File: config.mk
export PLATFORM = ihp-sg13g2
export DESIGN_NAME = fifo_uart_tx
export DESIGN_NICKNAME = d
export VERILOG_FILES = /design/src/rtl/fifo_uart_tx.sv
export SDC_FILE = /design/constraint.sdc
export NUM_CORES = 1
export LEC_CHECK = 0
export ABC_AREA = 1
export BUFFER_PORTS_ARGS = -buffer_cell sg13g2_buf_2
export CAP_MARGIN = 10
export CELL_PAD_IN_SITES_DETAIL_PLACEMENT = 2
export CELL_PAD_IN_SITES_GLOBAL_PLACEMENT = 2
export CORE_MARGIN = 20
export CORE_UTILIZATION = 36
export DETAILED_ROUTE_END_ITERATION = 6
export GPL_ROUTABILITY_DRIVEN = 0
export GPL_TIMING_DRIVEN = 0
export PLACE_DENSITY = 0.75
export SKIP_CTS_REPAIR_TIMING = 1
export SLEW_MARGIN = 40
export SYNTH_ARGS = -nofsm -noshare
export SYNTH_HDL_FRONTEND = slang
export SYNTH_SLANG_ARGS = --single-unit
File: constraint.sdc
create_clock -name clk -period 1.2 [get_ports clk]
set_clock_uncertainty 0.1 [all_clocks]
set_input_delay 0.3 -clock clk [delete_from_list [all_inputs] [get_ports clk]]
set_output_delay 0.3 -clock clk [all_outputs]
set_load 0.03 [all_outputs]
File: src/rtl/fifo_uart_tx.sv
// fifo_uart_tx: drains a synchronous FIFO and sends each word as a UART
// frame (start bit, DATA_WIDTH data bits LSB first, stop bit).
// Optional even-parity bit between data and stop: define FIFO_UART_TX_PARITY_EN.
// All outputs are decoded from registered state only, so tx returns high
// immediately when rst_n is asserted.
module fifo_uart_tx #(
  parameter int DATA_WIDTH   = 8,
  parameter int CLKS_PER_BIT = 16
) (
  input  logic                  clk,
  input  logic                  rst_n,
  input  logic                  fifo_empty,
  input  logic [DATA_WIDTH-1:0] fifo_data,
  output logic                  fifo_rd_en,
  output logic                  tx,
  output logic                  busy,
  output logic                  tx_done
);

  localparam int BAUD_W = $clog2(CLKS_PER_BIT);
  localparam int BIT_W  = $clog2(DATA_WIDTH + 1);
  localparam logic [BAUD_W-1:0] BAUD_LAST = BAUD_W'(CLKS_PER_BIT - 1);
  localparam logic [BIT_W-1:0]  BIT_LAST  = BIT_W'(DATA_WIDTH - 1);

`ifdef FIFO_UART_TX_PARITY_EN
  typedef enum logic [2:0] {IDLE, FETCH, LOAD, START, DATA, PARITY, STOP} state_t;
`else
  typedef enum logic [2:0] {IDLE, FETCH, LOAD, START, DATA, STOP} state_t;
`endif

  state_t                state_q, state_d;
  logic [BAUD_W-1:0]     baud_cnt;
  logic [BIT_W-1:0]      bit_cnt;
  logic [DATA_WIDTH-1:0] shift_q;
  logic                  baud_last;
`ifdef FIFO_UART_TX_PARITY_EN
  logic                  parity_q;
`endif

  assign baud_last = (baud_cnt == BAUD_LAST);

  // State register; reset lands in IDLE so tx is high straight away.
  always_ff @(posedge clk or negedge rst_n) begin
    if (!rst_n) state_q <= IDLE;
    else        state_q <= state_d;
  end

  // Baud/bit counters and the shift register that feeds the serial line.
  always_ff @(posedge clk or negedge rst_n) begin
    if (!rst_n) begin
      baud_cnt <= '0;
      bit_cnt  <= '0;
      shift_q  <= '0;
`ifdef FIFO_UART_TX_PARITY_EN
      parity_q <= 1'b0;
`endif
    end else if (state_q == LOAD) begin
      shift_q  <= fifo_data;
      bit_cnt  <= '0;
      baud_cnt <= '0;
`ifdef FIFO_UART_TX_PARITY_EN
      parity_q <= ^fifo_data;
`endif
    end else if (state_q == IDLE || state_q == FETCH) begin
      baud_cnt <= '0;
    end else begin
      if (baud_last) baud_cnt <= '0;
      else           baud_cnt <= baud_cnt + BAUD_W'(1);
      if (state_q == DATA && baud_last) begin
        shift_q <= shift_q >> 1;
        bit_cnt <= bit_cnt + BIT_W'(1);
      end
    end
  end

  // Next-state logic and state-decoded outputs.
  always_comb begin
    state_d    = state_q;
    fifo_rd_en = 1'b0;
    tx         = 1'b1;
    tx_done    = 1'b0;
    busy       = (state_q != IDLE);
    case (state_q)
      IDLE: begin
        if (!fifo_empty) state_d = FETCH;
      end
      FETCH: begin
        fifo_rd_en = 1'b1;
        state_d    = LOAD;
      end
      LOAD: begin
        state_d = START;
      end
      START: begin
        tx = 1'b0;
        if (baud_last) state_d = DATA;
      end
      DATA: begin
        tx = shift_q[0];
        if (baud_last && bit_cnt == BIT_LAST) begin
`ifdef FIFO_UART_TX_PARITY_EN
          state_d = PARITY;
`else
          state_d = STOP;
`endif
        end
      end
`ifdef FIFO_UART_TX_PARITY_EN
      PARITY: begin
        tx = parity_q;
        if (baud_last) state_d = STOP;
      end
`endif
      STOP: begin
        tx_done = baud_last;
        if (baud_last) state_d = IDLE;
      end
      default: begin
        state_d = IDLE;
      end
    endcase
  end

endmodule

==> impl_metrics.json, run 1 <==
{
  "post-route-util": 0.516,
  "p_per_area_nw_per_um2": 512,
  "cts_made_buffers": 5,
  "arrival_ns": 0.91,
  "max_freq_mhz": 762,
  "status": "complete, but fails checks",
  "drt_iter0_drc": 34,
  "vias": 899,
  "tap_cells": 0,
  "synth_comb_area_leader": "simple AND/OR/NAND/NOR gates",
  "hpwl_um": 2870,
  "gr-usage-metal3": 0.0647,
  "clock_sinks": 19,
  "fanout_violations": 0,
  "multi_input_area_um2": 755,
  "mostFrequentLayoutCells": "nand2_1, buf_1, buf_2",
  "nFillCells": 296,
  "ys_seq_elements": 19,
  "grt_max_degree": 9,
  "antenna-diode-count": 0,
  "dr.pass1.iters": 3,
  "clkTransAtPathRegs_ns": 0.04,
  "required_ns": 0.80,
  "area_delta_synth_final_pct": 30.1,
  "ant_nets": 0,
  "synth-compound-area-share": 0.102,
  "core_um2": 4500,
  "fp.dieH_um": 110,
  "ir_drop_v": 0.00421,
  "wl_metal2_um": 2310,
  "die_width_um": 110,
  "violations": "negative setup slack",
  "dp.cells": 138,
  "maxCapViolCount": 0,
  "syn_area_um2": 1790,
  "grt-ovfl-total": 0,
  "metal4_usage": 0,
  "start_util": 0.397,
  "cts_tree": "built",
  "ioPinCount": 15,
  "rsz0062_at_grt": "yes",
  "seq_area_frac_synth": 0.521,
  "setup_viol": 3,
  "crit_path_end_kind": "primary output",
  "num_rows": 17,
  "grt_pass1_wl_um": 5750,
  "synth_top_cell_area_share": 0.521,
  "hold_violations": 0,
  "nNetsFinal": 177,
  "slew_violations": 0,
  "grt_use_metal2": 0.115,
  "grt_use_total": 0.0433,
  "ys_top_cells_by_area": "dfrbpq_1, nand2_1, a21oi_1",
  "dieArea_um2": 12200,
  "syn_inst": 118,
  "worstMarginPinSlew_ns": 0.252,
  "setup_slack_ns": -0.113,
  "vias_per_cell": 5.45,
  "crit_fanout": 6,
  "synth_mux_area_frac": 0,
  "postSynthAreaPerCell_um2": 15.1,
  "layout.cells.non_filler": 165,
  "clock_path_buffers": 2,
  "wl_metal3_um": 1610,
  "hp-class": "reg -> reg",
  "regArea_um2": 938,
  "drive_above_1_share": 0.321,
  "wl_metal4_um": 0,
  "grt_busiest_layer": "Metal2",
  "leakage_nw": 145,
  "post_drt_wl_per_cell_um": 23.7,
  "syn_nets": 129,
  "tns_ns": -0.166,
  "synthSimpleGateAreaFrac": 0.290,
  "crit_type": "reg -> out",
  "antenna_found_initial": 0,
  "drt-total-wl_um": 3910,
  "grt_pass1_vias": 916,
  "cts.htree.levels": 2,
  "slew_headroom": 0.900,
  "drc": 0,
  "synth_cell_types": 19,
  "ys_warn_count": 1,
  "post-route-period-util": 1.09,
  "synth_top_area_cell": "dfrbpq_1",
  "start_kind": "register",
  "synth_xor_area_frac": 0,
  "io_buffers": 14,
  "clock_latency_ns": 0.19,
  "root_buffer": "buf_4",
  "fin_crit_ns": 1.31
}
## kinds of logic (layout without fill, tap and decap cells)
logic type      after synthesis  after routing
compound gates               20             20
flops                        19             19
buf+inv                      17             64
simple gates                 62             62
## worst paths after layout
kind                       cells after the start                endpoint  slack [ns]                   start
max                                            5                      tx       -0.11  state_q[1]$_DFFE_PN0P_
max in group asynchronous                      3  bit_cnt[1]$_DFFE_PN0P_        0.34                   rst_n
max reg2reg                                   10  bit_cnt[0]$_DFFE_PN0P_        0.01  state_q[1]$_DFFE_PN0P_
min in group asynchronous                      2  shift_q[7]$_DFFE_PN0P_        0.34                   rst_n
min                                            1  bit_cnt[3]$_DFFE_PN0P_        0.19  bit_cnt[3]$_DFFE_PN0P_
min reg2reg                                    1  bit_cnt[3]$_DFFE_PN0P_        0.19  bit_cnt[3]$_DFFE_PN0P_
## metrics by stage
| step | worst slack (ns) | hold slack (ns) | total power [mW] | area (µm²) |
|---|---|---|---|---|
| after floorplan | 0.0962 | 0.159 | 0.872 | 1800 |
| after CTS | -0.408 | 0.189 | 1.19 | 2050 |
| after global routing | -0.194 | 0.188 | 1.22 | 2320 |
| final | -0.113 | 0.190 | 1.19 | 2320 |
| after global placement | -0.0166 | 0.171 | 0.893 | 1930 |
| after detailed placement | -0.383 | 0.176 | 0.898 | 1970 |
## per-layer routing
metal,vias up,share of wire
Metal1,490,-
Metal2,409,0.59
Metal3,0,0.41
Metal4,0,0
Metal5,-,0
## cell usage after synthesis (all sizes together)
library cell	number
a21oi	11
nor4	1
nand2	27
inv	14
nor3	7
nand2b	1
o21ai	9
nand3	6
dfrbpq	19
nor2b	6
buf	3
nor2	14
## worst max-delay path, stage by stage (launching register included)
cell	delay, ns
dfrbpq_2	0.21
buf_16	0.08
nor3_2	0.09
inv_2	0.07
o21ai_1	0.13
buf_2	0.15
## sequential cells by signal, indices dropped and copies added, names as in the netlist
signal	flops
bit_cnt	4
state_q	3
baud_cnt	4
shift_q	8
## report_power, final
part	total [mW]	internal (mW)	switching [mW]
clock network	0.301	0.156	0.145
logic	0.0366	0.0178	0.0188
registers	0.853	0.849	0.00416
## layout make-up
class,instances,share of cell area
Sequential cell,19,0.404
Clock inverter,1,0.00234
Clock buffer,5,0.0312
Inverter,14,0.0375
Multi-Input combinational cell,82,0.325
Timing Repair Buffer,42,0.187
Buffer,2,0.0133
Power figures use the tool's default switching activity.
==> run 2: changes to the inputs <==
CORE_UTILIZATION = 39   (was 36)
PLACE_DENSITY = 0.81   (was 0.75)
clock period = 1.65 ns   (was 1.2 ns; I/O delays follow)
==> run 2 against run 1 <==
  * Critical endpoint unchanged
  * The flow now finishes without violations
  * Utilization is 5.0 points lower
  * Clock power is 46% lower
  * Sequential share of layout area is 6.0 points higher
  * Hold slack worse by 0.0012 ns
  * Sequential cell count stayed put
  * Largest cell class unchanged
  * Non-clock buffer count is 21 lower
==> impl_metrics.json, run 2 (synthesized netlist as in run 1, its figures left out) <==
{
  "status": "finished clean",
  "cts.htree.levels": 2,
  "slew_headroom": 0.903,
  "drt-total-wl_um": 3330,
  "wl_metal2_um": 1810,
  "slowest_stage": "dfrbpq_2",
  "grt_pass1_wl_um": 5360,
  "crit_path_max_incr_delay_ns": 0.21,
  "r2r_setup_slack_ns": 0.17,
  "fin_crit_ns": 1.53,
  "post-route-period-util": 0.929,
  "mostFrequentLayoutCells": "nand2_1, buf_2, dfrbpq_1",
  "setup_viol": 0,
  "reg2reg_depth": 8,
  "core_um2": 4320,
  "num_rows": 17,
  "clock_sinks": 19,
  "crit_type": "reg -> out",
  "crit_path_end_kind": "primary output",
  "root_buffer": "buf_2",
  "max_freq_mhz": 652,
  "vias_per_cell": 5.54,
  "ir_drop_v": 0.00336,
  "largest_reg_flops": 8,
  "top_regs": "shift_q: 8 flops, baud_cnt: 4 flops, bit_cnt: 4 flops",
  "crit_start": "state_q[1]$_DFFE_PN0P_",
  "cts_tree": "built",
  "layout_commonest_cell": "nand2_1",
  "die_width_um": 108,
  "clock_latency_ns": 0.20,
  "r2r_start": "state_q[1]$_DFFE_PN0P_",
  "start_util": 0.414,
  "slew_violations": 0,
  "fp.dieH_um": 108,
  "dr.pass1.iters": 2,
  "ioPinCount": 15,
  "antenna_found_initial": 0,
  "post_drt_wl_per_cell_um": 23.1,
  "p_per_area_nw_per_um2": 401,
  "total_power_mw": 0.806,
  "cp_num_buf_inv": 4,
  "tap_cells": 0,
  "antenna-diode-count": 0,
  "drt_iter0_drc": 19,
  "clock_path_buffers": 2,
  "r2r-end": "shift_q[5]$_DFFE_PN0P_",
  "worstMarginPinSlew_ns": 0.244,
  "grt_use_total": 0.0441,
  "holdPathEnd": "baud_cnt[0]$_DFF_PN0_",
  "io_buffers": 14,
  "fanout_violations": 0,
  "grt_pass1_vias": 898,
  "crit_fanout": 8,
  "hold_violations": 0,
  "cts_made_buffers": 5,
  "wl_metal3_um": 1490,
  "rsz0062_at_grt": "no",
  "area_delta_synth_final_pct": 12.6,
  "hpwl_um": 2570,
  "grt-ovfl-total": 0,
  "drc": 0,
  "crit_family": "buffers and inverters",
  "vias": 798,
  "maxCapViolCount": 0,
  "cp_common_cell": "buf_2",
  "nNetsFinal": 156,
  "ant_nets": 0,
  "tns_ns": 0,
  "grt_max_degree": 9,
  "required_ns": 1.14,
  "min_from": "baud_cnt[0]$_DFF_PN0_",
  "clkTransAtPathRegs_ns": 0.06,
  "hp-class": "reg -> reg",
  "nFillCells": 301,
  "min_path_cells": 1,
  "start_kind": "register",
  "wl_metal4_um": 26,
  "regMostFlops": "shift_q",
  "leakage_nw": 148,
  "drive_above_1_share": 0.222,
  "dieArea_um2": 11600,
  "arrival_ns": 1.02,
  "path_cells": "buf_16 -> buf_2 -> nor3_2 -> inv_2 -> nand2_1 -> o21ai_1 -> buf_2"
}
-- run 2: cell types whose count changed in the layout (fill, tap and decap cells not counted), moves of 4 or more --
cell and change:
buf_1 -16, buf_4 -6, nor2_1 +4, nor2_2 -4
-- run 2: how the worst max path moves through the flow --
stage,end,depth (start not counted)
final,tx,7
after global routing,tx,7
after CTS,tx,7
after detailed placement,shift_q[5]$_DFFE_PN0P_,8
after global placement,tx_done,5
after floorplan,tx_done,4
-- run 2: layout make-up --
type                            count  area (µm²)  share of cell area
Timing Repair Buffer               20         172              0.0857
Inverter                           14        79.8              0.0397
Clock buffer                        5        45.4              0.0225
Sequential cell                    19         933               0.463
Buffer                              3        76.2              0.0379
Clock inverter                      1        5.44             0.00271
Multi-Input combinational cell     82         700               0.348
-- run 2: metal layers --
layer / vias up / GRT usage / share of wire
Metal5: - / 0 / 0
Metal4: 0 / 0 / 0.0078
Metal3: 3 / 0.0706 / 0.45
Metal2: 350 / 0.111 / 0.54
Metal1: 445 / - / -
-- run 2: where the power goes --
part	switching [mW]	total [mW]	internal (mW)
Sequential	0.00233	0.616	0.614
Clock	0.102	0.164	0.0622
Combinational	0.0128	0.0255	0.0127
Total	0.117	0.806	0.689
-- run 2: worst reg2reg max path, stage delays in order, from the launching register on --
cell	delay [ns]
dfrbpq_2	0.22
buf_16	0.07
buf_2	0.11
nand2_1	0.19
inv_1	0.18
nor2_2	0.10
buf_8	0.09
buf_1	0.14
o21ai_1	0.13
-- run 2: metrics by stage --
stage	instances	area [µm²]	setup WS (ns)	hold slack, ns	util
after global placement	132	1910	0.406	0.174	0.443
after floorplan	118	1790	0.308	0.159	-
final	144	2010	0.117	0.189	0.466
after global routing	144	2010	0.00708	0.214	0.466
after CTS	144	2010	0.00654	0.193	0.465
after detailed placement	138	1960	0.0707	0.175	0.453
==> run 3: changes to the inputs <==
clock period = 1.83 ns   (was 1.65 ns; I/O delays follow)
==> run 3 against run 2 <==
  * Non-clock buffer count unchanged
  * Die area is the same
  * Register-to-register slack improved by 0.07 ns
  * Cell area decreased by 0.18%
  * Clock power decreased by 9.8%
  * Sequential cell count unchanged
  * Clock-buffer cell count is the same
  * Sequential share of layout area about the same
==> impl_metrics.json, run 3 (synthesized netlist as in run 1, its figures left out) <==
{
  "cp.depth": 7,
  "root_buffer": "buf_2",
  "leakage_nw": 148,
  "grt_pass1_vias": 898,
  "clock_path_buffers": 2,
  "vias": 795,
  "antenna-diode-count": 0,
  "core_um2": 4320,
  "dp.cells": 138,
  "tns_ns": 0,
  "total_power_mw": 0.727,
  "path_cells": "buf_16 -> buf_1 -> nor3_2 -> inv_2 -> nand2_1 -> o21ai_1 -> buf_2",
  "postLayoutCellArea_um2": 2010,
  "clkTransAtPathRegs_ns": 0.06,
  "required_ns": 1.27,
  "slew_violations": 0,
  "cts.htree.levels": 2,
  "clock_latency_ns": 0.20,
  "hp-class": "reg -> reg",
  "crit_path_end_kind": "primary output",
  "fanout_violations": 0,
  "min_path_cells": 1,
  "rsz0062_at_grt": "no",
  "top_regs": "shift_q: 8 flops, baud_cnt: 4 flops, bit_cnt: 4 flops",
  "cts_tree": "built",
  "hpwl_um": 2570,
  "r2r_setup_slack_ns": 0.24,
  "drc": 0,
  "post-route-period-util": 0.906,
  "grt_max_degree": 9,
  "grt-ovfl-total": 0,
  "layout_commonest_cell": "nand2_1",
  "dr.pass1.iters": 4,
  "nNetsFinal": 156,
  "num_rows": 17,
  "start_util": 0.414,
  "crit_path_max_incr_delay_ns": 0.22,
  "clock_sinks": 19,
  "hold_ws_ns": 0.189,
  "max_freq_mhz": 603,
  "placed_area_um2": 1960,
  "layout.cells.non_filler": 144,
  "p_per_area_nw_per_um2": 362,
  "start_kind": "register",
  "regMostFlops": "shift_q",
  "grt_pass1_wl_um": 5360,
  "ioPinCount": 15,
  "largest_reg_flops": 8,
  "ir_drop_v": 0.00213,
  "slew_headroom": 0.903,
  "post_drt_wl_per_cell_um": 23.3,
  "maxCapViolCount": 0,
  "tap_cells": 0,
  "worstMarginPinSlew_ns": 0.243,
  "slowest_stage": "dfrbpq_1",
  "crit_fanout": 8,
  "crit_type": "reg -> out",
  "vias_per_cell": 5.52,
  "antenna_found_initial": 0,
  "crit_start": "state_q[1]$_DFFE_PN0P_",
  "status": "finished clean",
  "drive_above_1_share": 0.208,
  "arrival_ns": 1.10,
  "post-route-util": 0.465,
  "hold_violations": 0,
  "area_delta_synth_final_pct": 12.4,
  "cts_made_buffers": 5,
  "io_buffers": 14,
  "endpoint": "tx",
  "die_width_um": 108,
  "fin_crit_ns": 1.66,
  "drt-total-wl_um": 3350,
  "setup_slack_ns": 0.172,
  "reg2reg_depth": 8,
  "dieArea_um2": 11600,
  "drt_iter0_drc": 18,
  "mostFrequentLayoutCells": "nand2_1, dfrbpq_1, buf_2",
  "ant_nets": 0,
  "r2r-end": "shift_q[5]$_DFFE_PN0P_",
  "setup_viol": 0,
  "post-place-ws_ns": 0.251,
  "nFillCells": 301,
  "crit_family": "buffers and inverters",
  "r2r_start": "state_q[1]$_DFFE_PN0P_",
  "grt_use_total": 0.0441,
  "fp.dieH_um": 108,
  "cp_num_buf_inv": 4,
  "min_from": "baud_cnt[0]$_DFF_PN0_"
}
## run 3: changes by cell type in the layout (fill, tap and decap cells not counted)
cell / delta
dfrbpq_2: -1
buf_2: -1
dfrbpq_1: +1
buf_1: +1
## run 3: cell type report
type,count,area (µm²),share of cell area
flip-flops and latches,19,931,0.463
multi-input cells,82,700,0.349
repair buffers,20,171,0.0849
inverters,14,79.8,0.0397
plain buffers,3,76.2,0.0379
clock buffers,5,45.4,0.0226
clock inverters,1,5.44,0.00271
## run 3: report_power, final
part | internal, mW | switching (mW)
Clock | 0.0560 | 0.0920
Sequential | 0.553 | 0.00210
Combinational | 0.0115 | 0.0115
Total | 0.621 | 0.106
## run 3: metal layers
metal / global-route usage / vias to the layer above / wire [µm]
Metal4: 0 / 0 / 26
Metal5: 0 / - / 0
Metal1: - / 445 / -
Metal3: 0.0706 / 3 / 1480
Metal2: 0.111 / 347 / 1840
## run 3: worst min path at each step
stage                            end  slack, ns
5_1_grt        baud_cnt[0]$_DFF_PN0_       0.21
3_5_place_dp   baud_cnt[0]$_DFF_PN0_       0.18
3_3_place_gp   baud_cnt[0]$_DFF_PN0_       0.17
4_1_cts        baud_cnt[0]$_DFF_PN0_       0.19
2_1_floorplan  baud_cnt[0]$_DFF_PN0_       0.16
6_report       baud_cnt[0]$_DFF_PN0_       0.19
